$ cat src/rtl/ulpb_rx_fifo_if.sv
// Four-phase REQ/ACK message channel carrying one {addr,data} word.
// The master drives the message and REQ; the slave returns ACK.
interface ulpb_rx_fifo_if #(
  parameter int ADDR_WIDTH = 8,
  parameter int DATA_WIDTH = 32
);
  logic [ADDR_WIDTH-1:0] addr;
  logic [DATA_WIDTH-1:0] data;
  logic                  req;
  logic                  ack;

  modport master (output addr, output data, output req, input ack);
  modport slave  (input addr, input data, input req, output ack);
endinterface

$ cat src/rtl/ulpb_rx_fifo.sv
// Inbound ULPB message buffer: accepts node RX messages over four-phase REQ/ACK,
// queues them in a DEPTH-entry FIFO and presents them in order to the layer controller.
module ulpb_rx_fifo #(
  parameter int ADDR_WIDTH = 8,
  parameter int DATA_WIDTH = 32,
  parameter int DEPTH      = 8
) (
  input  logic                   clk_i,
  input  logic                   rst_n_i,
  ulpb_rx_fifo_if.slave          bus_if,
  ulpb_rx_fifo_if.master         lc_if,
  input  logic                   clr_overflow_i,
  output logic [$clog2(DEPTH):0] count_o,
  output logic                   overflow_o
);

  localparam int PTR_W   = $clog2(DEPTH);
  localparam int CNT_W   = PTR_W + 1;
  localparam int ENTRY_W = ADDR_WIDTH + DATA_WIDTH;

  generate
    if (DEPTH < 2 || (DEPTH & (DEPTH - 1)) != 0) begin : g_depth_check
      $error("ulpb_rx_fifo: DEPTH must be a power of two and at least 2");
    end
  endgenerate

  typedef enum logic {
    W_IDLE,
    W_ACK
  } w_state_e;

  typedef enum logic [1:0] {
    R_IDLE,
    R_REQ,
    R_WAIT
  } r_state_e;

  logic [ENTRY_W-1:0]    mem_q [DEPTH];

  w_state_e              w_state_q, w_state_d;
  r_state_e              r_state_q, r_state_d;
  logic [PTR_W-1:0]      wr_ptr_q, wr_ptr_d;
  logic [PTR_W-1:0]      rd_ptr_q, rd_ptr_d;
  logic [CNT_W-1:0]      count_q, count_d;
  logic                  ack_q, ack_d;
  logic                  lc_req_q, lc_req_d;
  logic                  ovf_q, ovf_d;
  logic [ADDR_WIDTH-1:0] addr_q;
  logic [DATA_WIDTH-1:0] data_q;

  logic                  full;
  logic                  empty;
  logic                  wr_en;
  logic                  stall;
  logic                  load;
  logic                  pop;

  assign full  = (count_q == CNT_W'(DEPTH));
  assign empty = (count_q == '0);

  always_comb begin
    w_state_d = w_state_q;
    ack_d     = ack_q;
    wr_en     = 1'b0;
    stall     = 1'b0;
    case (w_state_q)
      W_IDLE: begin
        if (bus_if.req) begin
          if (!full) begin
            wr_en     = 1'b1;
            ack_d     = 1'b1;
            w_state_d = W_ACK;
          end else begin
            stall = 1'b1;
          end
        end
      end
      W_ACK: begin
        if (!bus_if.req) begin
          ack_d     = 1'b0;
          w_state_d = W_IDLE;
        end
      end
      default: begin
        ack_d     = 1'b0;
        w_state_d = W_IDLE;
      end
    endcase
  end

  always_comb begin
    r_state_d = r_state_q;
    lc_req_d  = lc_req_q;
    load      = 1'b0;
    pop       = 1'b0;
    case (r_state_q)
      R_IDLE: begin
        if (!empty) begin
          load      = 1'b1;
          lc_req_d  = 1'b1;
          r_state_d = R_REQ;
        end
      end
      R_REQ: begin
        if (lc_if.ack) begin
          pop       = 1'b1;
          lc_req_d  = 1'b0;
          r_state_d = R_WAIT;
        end
      end
      R_WAIT: begin
        // Wait for the controller to release ACK before presenting the next message.
        if (!lc_if.ack) begin
          r_state_d = R_IDLE;
        end
      end
      default: begin
        lc_req_d  = 1'b0;
        r_state_d = R_IDLE;
      end
    endcase
  end

  always_comb begin
    wr_ptr_d = wr_en ? wr_ptr_q + PTR_W'(1) : wr_ptr_q;
    rd_ptr_d = pop   ? rd_ptr_q + PTR_W'(1) : rd_ptr_q;
    case ({wr_en, pop})
      2'b10:   count_d = count_q + CNT_W'(1);
      2'b01:   count_d = count_q - CNT_W'(1);
      default: count_d = count_q;
    endcase
    // A stall in the same cycle as a clear must leave the flag set.
    if (stall) begin
      ovf_d = 1'b1;
    end else if (clr_overflow_i) begin
      ovf_d = 1'b0;
    end else begin
      ovf_d = ovf_q;
    end
  end

  always_ff @(posedge clk_i) begin
    if (wr_en) begin
      mem_q[wr_ptr_q] <= {bus_if.addr, bus_if.data};
    end
  end

  always_ff @(posedge clk_i) begin
    if (!rst_n_i) begin
      w_state_q <= W_IDLE;
      r_state_q <= R_IDLE;
      wr_ptr_q  <= '0;
      rd_ptr_q  <= '0;
      count_q   <= '0;
      ack_q     <= 1'b0;
      lc_req_q  <= 1'b0;
      ovf_q     <= 1'b0;
      addr_q    <= '0;
      data_q    <= '0;
    end else begin
      w_state_q <= w_state_d;
      r_state_q <= r_state_d;
      wr_ptr_q  <= wr_ptr_d;
      rd_ptr_q  <= rd_ptr_d;
      count_q   <= count_d;
      ack_q     <= ack_d;
      lc_req_q  <= lc_req_d;
      ovf_q     <= ovf_d;
      if (load) begin
        {addr_q, data_q} <= mem_q[rd_ptr_q];
      end
    end
  end

  assign bus_if.ack = ack_q;
  assign lc_if.req  = lc_req_q;
  assign lc_if.addr = addr_q;
  assign lc_if.data = data_q;
  assign count_o    = count_q;
  assign overflow_o = ovf_q;

endmodule

$ cat src/flat_wrapper.sv
// flat-port wrapper written by rule: the top's interface ports become plain ports
module ulpb_rx_fifo_flat 
#(
  parameter int ADDR_WIDTH = 8,
  parameter int DATA_WIDTH = 32,
  parameter int DEPTH      = 8
)
  (clk_i, rst_n_i, clr_overflow_i, count_o, overflow_o, bus_if_addr, bus_if_data, bus_if_req, bus_if_ack, lc_if_addr, lc_if_data, lc_if_req, lc_if_ack);
  ulpb_rx_fifo_if #(.ADDR_WIDTH(ADDR_WIDTH), .DATA_WIDTH(DATA_WIDTH)) bus_if_i ();
  ulpb_rx_fifo_if #(.ADDR_WIDTH(ADDR_WIDTH), .DATA_WIDTH(DATA_WIDTH)) lc_if_i ();
  input  logic clk_i;
  input  logic rst_n_i;
  input  logic clr_overflow_i;
  output logic [$clog2(DEPTH):0] count_o;
  output logic overflow_o;
  input wire logic [$bits(bus_if_i.addr)-1:0] bus_if_addr;
  input wire logic [$bits(bus_if_i.data)-1:0] bus_if_data;
  input wire logic [$bits(bus_if_i.req)-1:0] bus_if_req;
  output wire logic [$bits(bus_if_i.ack)-1:0] bus_if_ack;
  output wire logic [$bits(lc_if_i.addr)-1:0] lc_if_addr;
  output wire logic [$bits(lc_if_i.data)-1:0] lc_if_data;
  output wire logic [$bits(lc_if_i.req)-1:0] lc_if_req;
  input wire logic [$bits(lc_if_i.ack)-1:0] lc_if_ack;
  assign bus_if_i.addr = bus_if_addr;
  assign bus_if_i.data = bus_if_data;
  assign bus_if_i.req = bus_if_req;
  assign bus_if_ack = bus_if_i.ack;
  assign lc_if_addr = lc_if_i.addr;
  assign lc_if_data = lc_if_i.data;
  assign lc_if_req = lc_if_i.req;
  assign lc_if_i.ack = lc_if_ack;
  ulpb_rx_fifo #(.ADDR_WIDTH(ADDR_WIDTH), .DATA_WIDTH(DATA_WIDTH), .DEPTH(DEPTH)) u_core (.clk_i(clk_i), .rst_n_i(rst_n_i), .bus_if(bus_if_i), .lc_if(lc_if_i), .clr_overflow_i(clr_overflow_i), .count_o(count_o), .overflow_o(overflow_o));
endmodule
$ cat config.mk
export PLATFORM = asap7
export DESIGN_NAME = ulpb_rx_fifo_flat
export DESIGN_NICKNAME = d
export VERILOG_FILES = /design/src/rtl/ulpb_rx_fifo_if.sv /design/src/rtl/ulpb_rx_fifo.sv /design/src/flat_wrapper.sv
export SDC_FILE = /design/constraint.sdc
export NUM_CORES = 1
export LEC_CHECK = 0
export CAP_MARGIN = 0
export CELL_PAD_IN_SITES_DETAIL_PLACEMENT = 2
export CELL_PAD_IN_SITES_GLOBAL_PLACEMENT = 2
export CORE_MARGIN = 1.2
export CORE_UTILIZATION = 42
export CORNER = TC
export DETAILED_ROUTE_END_ITERATION = 8
export DONT_BUFFER_PORTS = 1
export PLACE_DENSITY_LB_ADDON = 0.1
export SLEW_MARGIN = 5
export SYNTH_ARGS = -nofsm -noshare
export SYNTH_HDL_FRONTEND = slang
export SYNTH_SLANG_ARGS = --single-unit
$ cat constraint.sdc
# times in ps, capacitances in fF
create_clock -name clk_i -period 400 [get_ports clk_i]
set_clock_uncertainty 10 [all_clocks]
set_input_delay 80 -clock clk_i [delete_from_list [all_inputs] [get_ports clk_i]]
set_output_delay 80 -clock clk_i [all_outputs]
set_load 0.5 [all_outputs]
==> results.sh, run 1 <==
export IMPL_htree_depth=1
export IMPL_critical_path_top_delay_family="simple AND/OR/NAND/NOR gates"
export IMPL_post_layout_nonfiller_instances=2046
export IMPL_ctsHoldBuffers=46
export IMPL_syn_to_final_growth_pct=4.19
export IMPL_first_iter_violations=338
export IMPL_die_x_extent_um=26.3
export IMPL_die_area_um2=693
export IMPL_placementRows=88
export IMPL_worst_path_buf_inv=1
export IMPL_placedInstanceArea_um2=238
export IMPL_initial_utilization_pct=42.4
export IMPL_filler_cell_count=3508
export IMPL_crit_path_start_kind="flop"
export IMPL_antenna_violating_nets_post_route=0
export IMPL_max_capacitance_violation_count=0
export IMPL_final_cell_mix="375 x DFFHQNx1_ASAP7_75t_R, 286 x NOR2x1_ASAP7_75t_R, 282 x AO21x1_ASAP7_75t_R"
export IMPL_slew_viol_final=0
export IMPL_postSynthCellCount=1890
export IMPL_finalCoreUtilization_pct=44.2
export IMPL_crit_path_cell_trace="NAND3x2 -> OA21x2 -> AND4x2 -> BUFx6f -> NOR2x1 -> AO21x2"
export IMPL_regArea_um2=110
export IMPL_route_m3_wl_mm=2.52
export IMPL_synthesis_yosys_warnings=1
export IMPL_clockPowerShare_pct=21.9
export IMPL_clk_pin_slew_ps=17
export IMPL_worstSetupEndpointType="flop"
export IMPL_grt_overflow_total=0
export IMPL_wl_per_cell_um=2.62
export IMPL_gp_congestion=0.520
export IMPL_ios=92
export IMPL_cp_slowest_stage_delay_ps=75
export IMPL_drtPass1Iterations=4
export IMPL_wl_m2_mm=2.49
export IMPL_clock_root_buffer="BUFx8_ASAP7_75t_R"
export IMPL_rsz0062_at_grt="no"
export IMPL_drc=0
export IMPL_power_static_leakage_nw=224
export IMPL_worst_setup_path_type="reg2reg"
export IMPL_multiInputGateArea_um2=109
export IMPL_synth_largest_area_cell="DFFHQNx1_ASAP7_75t_R"
export IMPL_ys_seq_elements=376
export IMPL_setup_violations_final=0
export IMPL_grt_pass1_wl_mm=8.17
export IMPL_finalHoldViolations=0
export IMPL_cts_buffers=22
export IMPL_ir_worst_vdd_uv=3520
export IMPL_power_switching_share_pct=30.1
export IMPL_power_report_internal_total_w=0.00266
export IMPL_tritoncts="built"
export IMPL_placed_cells=1959
export IMPL_clockBufferDepth=3
export IMPL_detailed_place_hpwl_mm=3.13
export IMPL_tightest_slew_ps=193
export IMPL_critical_path_peak_fanout=52
export IMPL_num_antenna_cells=0
export IMPL_finish_instance_area_um2=251
export IMPL_dieHeight_um=26.3
export IMPL_grt_util_all_layers_pct=9.04
export IMPL_final_layout_size_suffix_gt1_share_pct=21.1
export IMPL_relSlewSlack_pct=39.6
export IMPL_achievable_frequency_ghz=2.73
export IMPL_timing_setup_tns_ps=0
export IMPL_dr_vias=15599
export IMPL_coreArea_um2=567
export IMPL_cts_sink_count=376
export IMPL_finalWirelength_mm=5.36
export IMPL_post_cts_resized=0
export IMPL_synth_fp_nets=1936
export IMPL_avgSynthCellArea_um2=0.127
export IMPL_port_buffers=0
export IMPL_clk_insertion_delay_late_ps=94
export IMPL_share_comb_of_total_power_pct=27.9
export IMPL_period_share_pct=91.5
export IMPL_worstPathArrival_ps=437
export IMPL_post_synth_top_area_fraction_pct=45.6
export IMPL_mappedNetlistArea_um2=240
export IMPL_cts_post_setup_buffers_inserted=0
export IMPL_m4WireLength_um=258
export IMPL_cp_slowest_cell="DFFHQNx1_ASAP7_75t_R"
export IMPL_net_switching_power_w=0.00114
export IMPL_power_density_cell_area_nw_per_um2=15200
export IMPL_total_power_w=0.00380
export IMPL_layout_cells_most_common="DFFHQNx1_ASAP7_75t_R"
export IMPL_first_global_vias=15152
export IMPL_pin_count_of_the_biggest_net_entering_global_routing=81
export IMPL_synth_seq_area_share_pct=45.6
export IMPL_nets_finish=1900
export IMPL_crit_required_ps=471
export IMPL_timing_hold_worst_class="in2reg"
export IMPL_run_status="finished clean"
export IMPL_tmin_final_ps=366
export IMPL_routed_via_density=7.62
export IMPL_synth_cell_type_count=26
export IMPL_seqPwrFrac_pct=50.2
export IMPL_synthTopCellsByArea="DFFHQNx1_ASAP7_75t_R 46%, NOR2x1_ASAP7_75t_R 10%, AO21x1_ASAP7_75t_R 10%, OA211x2_ASAP7_75t_R 7.9%, NAND2x1_ASAP7_75t_R 7.4%"
==> logic make-up after synthesis <==
logic type,after synthesis,share of synthesized area [%]
xor+xnor,7,0.467
flops,376,45.6
compound gates,536,22.1
fa+ha+maj,1,0.0849
simple gates,604,22.6
buf+inv,366,9.17
==> worst reg2reg max path, stage delays in order (launching register included) <==
cell                  delay, ps
DFFHQNx1_ASAP7_75t_R         75
NAND3x2_ASAP7_75t_R          34
OA21x2_ASAP7_75t_R           42
AND4x2_ASAP7_75t_R           43
BUFx6f_ASAP7_75t_R           32
NOR2x1_ASAP7_75t_R           86
AO21x2_ASAP7_75t_R           31
==> registers in the layout (all words and copies together), names as in the netlist <==
signal and flops:
u_core.bus_if.ack 1, u_core.count_o 4, u_core.lc_if.addr 8, u_core.lc_if.data 32
u_core.lc_if.req 1, u_core.mem_q 320, u_core.overflow_o 1, u_core.r_state_q 2
u_core.rd_ptr_q 3, u_core.w_state_q 1, u_core.wr_ptr_q 3
==> worst paths after layout <==
check	from	to	slack [ps]	cells past startpoint
worst min register to register	u_core.mem_q[7][2]$_DFFE_PP_	u_core.mem_q[7][2]$_DFFE_PP_	55	2
worst max-delay path	u_core.count_o[1]$_SDFFE_PN0P_	u_core.mem_q[0][13]$_DFFE_PP_	34	6
worst min-delay path	clr_overflow_i	u_core.overflow_o$_SDFFE_PN0P_	7	3
worst max register to register	u_core.count_o[1]$_SDFFE_PN0P_	u_core.mem_q[0][13]$_DFFE_PP_	34	6
==> area by class of cell <==
cell class                      instances  area share (%)
Sequential cell                       376            43.8
Multi-Input combinational cell       1148            43.4
Inverter                              220            3.84
Clock buffer                           37            3.42
Timing Repair Buffer                   86            3.31
Tap cell                              176            2.05
Clock inverter                          3           0.186
==> cells in the mapped netlist <==
cell type / number
INVx1_ASAP7_75t_R: 220
AND3x1_ASAP7_75t_R: 9
AO21x1_ASAP7_75t_R: 282
NOR2x1_ASAP7_75t_R: 286
AND4x2_ASAP7_75t_R: 1
OAI21x1_ASAP7_75t_R: 3
FAx1_ASAP7_75t_R: 1
AOI21x1_ASAP7_75t_R: 1
OR4x1_ASAP7_75t_R: 42
OR3x1_ASAP7_75t_R: 5
OA21x2_ASAP7_75t_R: 47
AO22x1_ASAP7_75t_R: 1
OR5x1_ASAP7_75t_R: 1
BUFx12f_ASAP7_75t_R: 5
AND2x2_ASAP7_75t_R: 10
OA211x2_ASAP7_75t_R: 163
BUFx3_ASAP7_75t_R: 32
NAND3x2_ASAP7_75t_R: 1
NAND2x1_ASAP7_75t_R: 204
BUFx2_ASAP7_75t_R: 104
BUFx6f_ASAP7_75t_R: 5
XOR2x2_ASAP7_75t_R: 1
AO21x2_ASAP7_75t_R: 39
DFFHQNx1_ASAP7_75t_R: 376
XNOR2x2_ASAP7_75t_R: 6
AND4x1_ASAP7_75t_R: 45
==> stage by stage <==
stage	setup WS (ps)	hold WS, ps
floorplan	78.8	53.3
global placement	64.5	54.5
detailed placement	61.3	54.7
CTS	57.9	1.60
global route	23.4	0.843
finish	34.0	6.73
==> power groups by stage <==
stage          Clock [W]  Sequential, W  Combinational, W
6_report        0.000832        0.00191           0.00106
4_1_cts         0.000846        0.00191           0.00107
2_1_floorplan          0        0.00192          0.000965
5_1_grt         0.000878        0.00193           0.00113
3_3_place_gp           0        0.00195           0.00103
3_5_place_dp           0        0.00195           0.00104
==> metal layers <==
| metal | global-route usage [%] | share of wire [%] |
|---|---|---|
| M5 | 1.04 | 1.6 |
| M4 | 1.84 | 4.8 |
| M2 | 22.6 | 47 |
| M6 | 0 | 0 |
| M7 | 0 | 0 |
| M3 | 18.3 | 47 |
Power figures use the tool's default switching activity.
==> run 2: changes to the inputs <==
Settings changed: ABC_CLOCK_PERIOD_IN_PS from default to 400, MAX_ROUTING_LAYER from default to M5.
==> results.sh, run 2 (synthesis gave the netlist of run 1 again) <==
export IMPL_total_power_w=0.00380
export IMPL_ctsHoldBuffers=46
export IMPL_dieHeight_um=26.3
export IMPL_relSlewSlack_pct=26.8
export IMPL_cts_sink_count=376
export IMPL_cts_post_setup_buffers_inserted=0
export IMPL_power_static_leakage_nw=223
export IMPL_final_cell_mix="375 x DFFHQNx1_ASAP7_75t_R, 286 x NOR2x1_ASAP7_75t_R, 282 x AO21x1_ASAP7_75t_R"
export IMPL_setup_reg_to_reg_worst_slack_ps=47
export IMPL_port_buffers=0
export IMPL_detailedPlace_worstSlack_ps=64.6
export IMPL_cp_slowest_stage_delay_ps=73
export IMPL_num_antenna_cells=0
export IMPL_max_capacitance_violation_count=0
export IMPL_top_register="u_core.mem_q"
export IMPL_min_delay_start="clr_overflow_i"
export IMPL_hold_end="u_core.overflow_o$_SDFFE_PN0P_"
export IMPL_crit_required_ps=470
export IMPL_grt_util_all_layers_pct=11.8
export IMPL_placementRows=88
export IMPL_gp_congestion=0.558
export IMPL_finalCoreUtilization_pct=44.0
export IMPL_worst_hold_path_num_cells=3
export IMPL_setup_violations_final=0
export IMPL_wl_per_cell_um=2.60
export IMPL_finish_instance_area_um2=250
export IMPL_finalHoldViolations=0
export IMPL_rsz0062_at_grt="no"
export IMPL_die_area_um2=693
export IMPL_post_cts_resized=0
export IMPL_worst_setup_path_type="reg2reg"
export IMPL_timing_hold_worst_class="in2reg"
export IMPL_detailed_place_hpwl_mm=3.10
export IMPL_tightest_slew_ps=234
export IMPL_initial_utilization_pct=42.4
export IMPL_worstSetupEndpointType="flop"
export IMPL_htree_depth=1
export IMPL_clockBufferDepth=3
export IMPL_ff2ff_path_depth=6
export IMPL_clk_pin_slew_ps=16
export IMPL_finalWirelength_mm=5.31
export IMPL_period_share_pct=88.3
export IMPL_clock_root_buffer="BUFx8_ASAP7_75t_R"
export IMPL_power_density_cell_area_nw_per_um2=15200
export IMPL_worstPathArrival_ps=424
export IMPL_grt_overflow_total=0
export IMPL_final_layout_size_suffix_gt1_share_pct=20.9
export IMPL_cp_slowest_cell="DFFHQNx1_ASAP7_75t_R"
export IMPL_antenna_violating_nets_post_route=0
export IMPL_run_status="finished clean"
export IMPL_tmin_final_ps=353
export IMPL_crit_path_cell_trace="NAND3x2 -> OA21x2 -> AND4x1 -> BUFx3 -> NOR2x1 -> AO21x1"
export IMPL_filler_cell_count=3480
export IMPL_slew_viol_final=0
export IMPL_drc=0
export IMPL_timing_setup_tns_ps=0
export IMPL_ir_worst_vdd_uv=3920
export IMPL_critical_path_top_delay_family="simple AND/OR/NAND/NOR gates"
export IMPL_placedInstanceArea_um2=237
export IMPL_dr_vias=15512
export IMPL_finalWorstSetupSlack_ps=46.7
export IMPL_clk_insertion_delay_late_ps=94
export IMPL_grt_pass1_wl_mm=8.21
export IMPL_reg2reg_from="u_core.count_o[2]$_SDFFE_PN0P_"
export IMPL_worst_path_buf_inv=1
export IMPL_layout_cells_most_common="DFFHQNx1_ASAP7_75t_R"
export IMPL_critical_path_reg2reg_endpoint="u_core.mem_q[2][32]$_DFFE_PP_"
export IMPL_first_iter_violations=270
export IMPL_crit_path_start_kind="flop"
export IMPL_achievable_frequency_ghz=2.83
export IMPL_routed_via_density=7.60
export IMPL_first_global_vias=15227
export IMPL_critical_path_peak_fanout=34
export IMPL_pin_count_of_the_biggest_net_entering_global_routing=105
export IMPL_die_x_extent_um=26.3
export IMPL_largest_reg_flops=320
export IMPL_syn_to_final_growth_pct=3.84
export IMPL_coreArea_um2=567
export IMPL_cts_buffers=22
export IMPL_tritoncts="built"
export IMPL_ios=92
export IMPL_nets_finish=1895
export IMPL_drtPass1Iterations=3
## run 2: worst max path at each step
stage	startpoint	cells after the start	slack, ps	to
2_1_floorplan	u_core.count_o[2]$_SDFFE_PN0P_	9	79	u_core.count_o[2]$_SDFFE_PN0P_
3_3_place_gp	u_core.count_o[2]$_SDFFE_PN0P_	9	64	u_core.count_o[2]$_SDFFE_PN0P_
3_5_place_dp	u_core.count_o[2]$_SDFFE_PN0P_	9	65	u_core.count_o[2]$_SDFFE_PN0P_
4_1_cts	u_core.count_o[2]$_SDFFE_PN0P_	6	58	u_core.mem_q[0][18]$_DFFE_PP_
5_1_grt	u_core.count_o[2]$_SDFFE_PN0P_	6	33	u_core.mem_q[2][36]$_DFFE_PP_
6_report	u_core.count_o[2]$_SDFFE_PN0P_	6	47	u_core.mem_q[2][32]$_DFFE_PP_
## run 2: area by class of cell
| class | instances | area, um2 | area share, % |
|---|---|---|---|
| clock buffer | 39 | 8.81 | 3.53 |
| timing repair buffer | 81 | 7.58 | 3.04 |
| clock inverter | 1 | 0.102 | 0.0409 |
| sequential | 376 | 110 | 43.9 |
| tap | 176 | 5.13 | 2.06 |
| multi-input combinational | 1148 | 109 | 43.6 |
| inverter | 220 | 9.62 | 3.85 |
## run 2: metrics by stage
stage          hold slack [ps]  instances
3_5_place_dp              54.9       1955
4_1_cts                  0.311       2041
6_report                  6.02       2041
2_1_floorplan             53.3       1890
3_3_place_gp              54.5       1955
5_1_grt                   1.99       2041
## run 2: power by group
| group | total (W) | switching, W | internal (W) | leakage [nW] |
|---|---|---|---|---|
| clock | 0.000840 | 0.000391 | 0.000448 | 13.4 |
| sequential | 0.00191 | 0.000244 | 0.00166 | 83.9 |
| combinational | 0.00105 | 0.000502 | 0.000551 | 125 |
## run 2: worst reg2reg max path, delay by kind of cell (launching register included)
family | cells | stage delay (ps)
AND/OR/NAND/NOR | 3 | 139
AO/OA/AOI/OAI | 2 | 69
flip-flops | 1 | 73
buffers and inverters | 1 | 50
## run 2: routing by layer
metal | global-route usage [%] | routed length (um) | vias up
M1 | - | - | 6127
M2 | 23.0 | 2520 | 8944
M3 | 17.9 | 2440 | 364
M4 | 1.74 | 255 | 77
M5 | 1.34 | 93 | 0
M6 | - | 0 | 0
M7 | - | 0 | -
==> run 3: changes to the inputs <==
--- a/constraint.sdc
+++ b/constraint.sdc
@@ -5,2 +5,2 @@
 set_output_delay 80 -clock clk_i [all_outputs]
-set_load 0.5 [all_outputs]
+set_load 5 [all_outputs]
==> results.sh, run 3 (synthesis gave the netlist of run 1 again) <==
export IMPL_first_global_vias=15118
export IMPL_power_static_leakage_nw=225
export IMPL_finalHoldViolations=0
export IMPL_gp_congestion=0.561
export IMPL_worst_hold_path_num_cells=3
export IMPL_setup_violations_final=0
export IMPL_top_usage_layer="M2"
export IMPL_layout_cells_most_common="DFFHQNx1_ASAP7_75t_R"
export IMPL_port_buffers=0
export IMPL_post_cts_resized=0
export IMPL_relSlewSlack_pct=52.8
export IMPL_hold_end="u_core.overflow_o$_SDFFE_PN0P_"
export IMPL_timing_setup_tns_ps=0
export IMPL_drtPass1Iterations=3
export IMPL_top_register="u_core.mem_q"
export IMPL_initial_utilization_pct=42.4
export IMPL_final_layout_size_suffix_gt1_share_pct=21.0
export IMPL_multiInputGateArea_um2=109
export IMPL_grt_util_m4_pct=1.91
export IMPL_clk_pin_slew_ps=20
export IMPL_routed_via_density=7.58
export IMPL_detailed_place_hpwl_mm=3.10
export IMPL_ios=92
export IMPL_wl_per_cell_um=2.59
export IMPL_die_area_um2=693
export IMPL_achievable_frequency_ghz=2.93
export IMPL_setup_reg_to_reg_worst_slack_ps=58
export IMPL_drc=0
export IMPL_hold_worst_slack_ps=5.82
export IMPL_grt_overflow_total=0
export IMPL_tmin_final_ps=342
export IMPL_max_capacitance_violation_count=0
export IMPL_antenna_violating_nets_post_route=0
export IMPL_first_iter_violations=247
export IMPL_critical_path_reg2reg_endpoint="u_core.mem_q[3][14]$_DFFE_PP_"
export IMPL_clock_root_buffer="BUFx8_ASAP7_75t_R"
export IMPL_period_share_pct=85.4
export IMPL_worst_setup_path_type="reg2reg"
export IMPL_htree_depth=1
export IMPL_pin_count_of_the_biggest_net_entering_global_routing=81
export IMPL_largest_reg_flops=320
export IMPL_clockBufferDepth=3
export IMPL_worstSetupEndpointType="flop"
export IMPL_grt_pass1_wl_mm=8.15
export IMPL_coreArea_um2=567
export IMPL_placementRows=88
export IMPL_worstPathArrival_ps=411
export IMPL_timing_hold_worst_class="in2reg"
export IMPL_critical_path_peak_fanout=66
export IMPL_total_power_w=0.00391
export IMPL_rsz0062_at_grt="no"
export IMPL_die_x_extent_um=26.3
export IMPL_crit_required_ps=469
export IMPL_reg2reg_from="u_core.count_o[2]$_SDFFE_PN0P_"
export IMPL_dieHeight_um=26.3
export IMPL_nets_finish=1898
export IMPL_filler_cell_count=3429
export IMPL_slew_viol_final=0
export IMPL_cts_sink_count=376
export IMPL_crit_path_start_kind="flop"
export IMPL_min_delay_start="clr_overflow_i"
export IMPL_grt_use_m2_pct=22.6
export IMPL_syn_to_final_growth_pct=4.28
export IMPL_regArea_um2=110
export IMPL_power_density_cell_area_nw_per_um2=15600
export IMPL_use_m3_pct=18.0
export IMPL_run_status="finished clean"
export IMPL_clk_insertion_delay_late_ps=94
export IMPL_ir_worst_vdd_uv=4020
export IMPL_dr_vias=15485
export IMPL_final_cell_mix="375 x DFFHQNx1_ASAP7_75t_R, 286 x NOR2x1_ASAP7_75t_R, 282 x AO21x1_ASAP7_75t_R"
export IMPL_grt_util_all_layers_pct=11.7
export IMPL_num_antenna_cells=0
export IMPL_ff2ff_path_depth=6
export IMPL_tritoncts="built"
export IMPL_finalWirelength_mm=5.30
export IMPL_tightest_slew_ps=151
export IMPL_cts_buffers=22
## run 3: cell types whose count changed in the layout (fill, tap and decap cells not counted)
cell	before	now
BUFx10_ASAP7_75t_R	8	6
BUFx24_ASAP7_75t_R	0	2
BUFx3_ASAP7_75t_R	19	16
BUFx6f_ASAP7_75t_R	12	16
BUFx4f_ASAP7_75t_R	4	7
INVx3_ASAP7_75t_R	0	3
BUFx2_ASAP7_75t_R	54	50
## run 3: critical path, cell delays in order, from the launching register on
cell	delay, ps
DFFHQNx1_ASAP7_75t_R	75
NAND3x2_ASAP7_75t_R	36
OAI21x1_ASAP7_75t_R	24
OR4x1_ASAP7_75t_R	48
BUFx6f_ASAP7_75t_R	45
NAND2x1_ASAP7_75t_R	30
OA21x2_ASAP7_75t_R	26
## run 3: worst max path at each step
stage	endpoint	startpoint	cells past startpoint
after floorplan	u_core.count_o[2]$_SDFFE_PN0P_	u_core.count_o[2]$_SDFFE_PN0P_	9
after global placement	u_core.count_o[2]$_SDFFE_PN0P_	u_core.count_o[2]$_SDFFE_PN0P_	9
after detailed placement	u_core.count_o[2]$_SDFFE_PN0P_	u_core.count_o[2]$_SDFFE_PN0P_	9
after CTS	u_core.count_o[2]$_SDFFE_PN0P_	u_core.count_o[1]$_SDFFE_PN0P_	9
after global routing	u_core.mem_q[3][22]$_DFFE_PP_	u_core.count_o[2]$_SDFFE_PN0P_	6
final	u_core.mem_q[3][14]$_DFFE_PP_	u_core.count_o[2]$_SDFFE_PN0P_	6
## run 3: cell type report
cell class	instances	share of cell area, %
tap	176	2.05
clock buffer	36	3.43
inverter	220	3.84
timing repair buffer	84	3.45
sequential	376	43.7
multi-input combinational	1148	43.4
clock inverter	4	0.128
## run 3: layer usage
layer  wire length [um]  part of all wire [%]
M2                 2470                    47
M3                 2460                    46
M4                  278                   5.2
M5                   89                   1.7
M6                    0                     0
M7                    0                     0
## run 3: timing repair
action,CTS,global route
endpoints found under the hold margin,336,1
hold buffers,46,1
setup buffers,0,0
## run 3: metrics by stage
step                util (%)  area [um2]  worst slack, ps  instances
floorplan                  -         240             78.0       1890
global placement        42.0         238             63.3       1957
detailed placement      42.0         238             61.7       1957
CTS                     44.2         251             60.7       2043
global route            44.2         251             47.1       2044
finish                  44.2         251             58.5       2044
## run 3: power breakdown
part	leakage (nW)	internal (W)	switching, W
sequential	83.9	0.00166	0.000243
clock	13.4	0.000443	0.000399
combinational	128	0.000561	0.000605
total	225	0.00267	0.00125
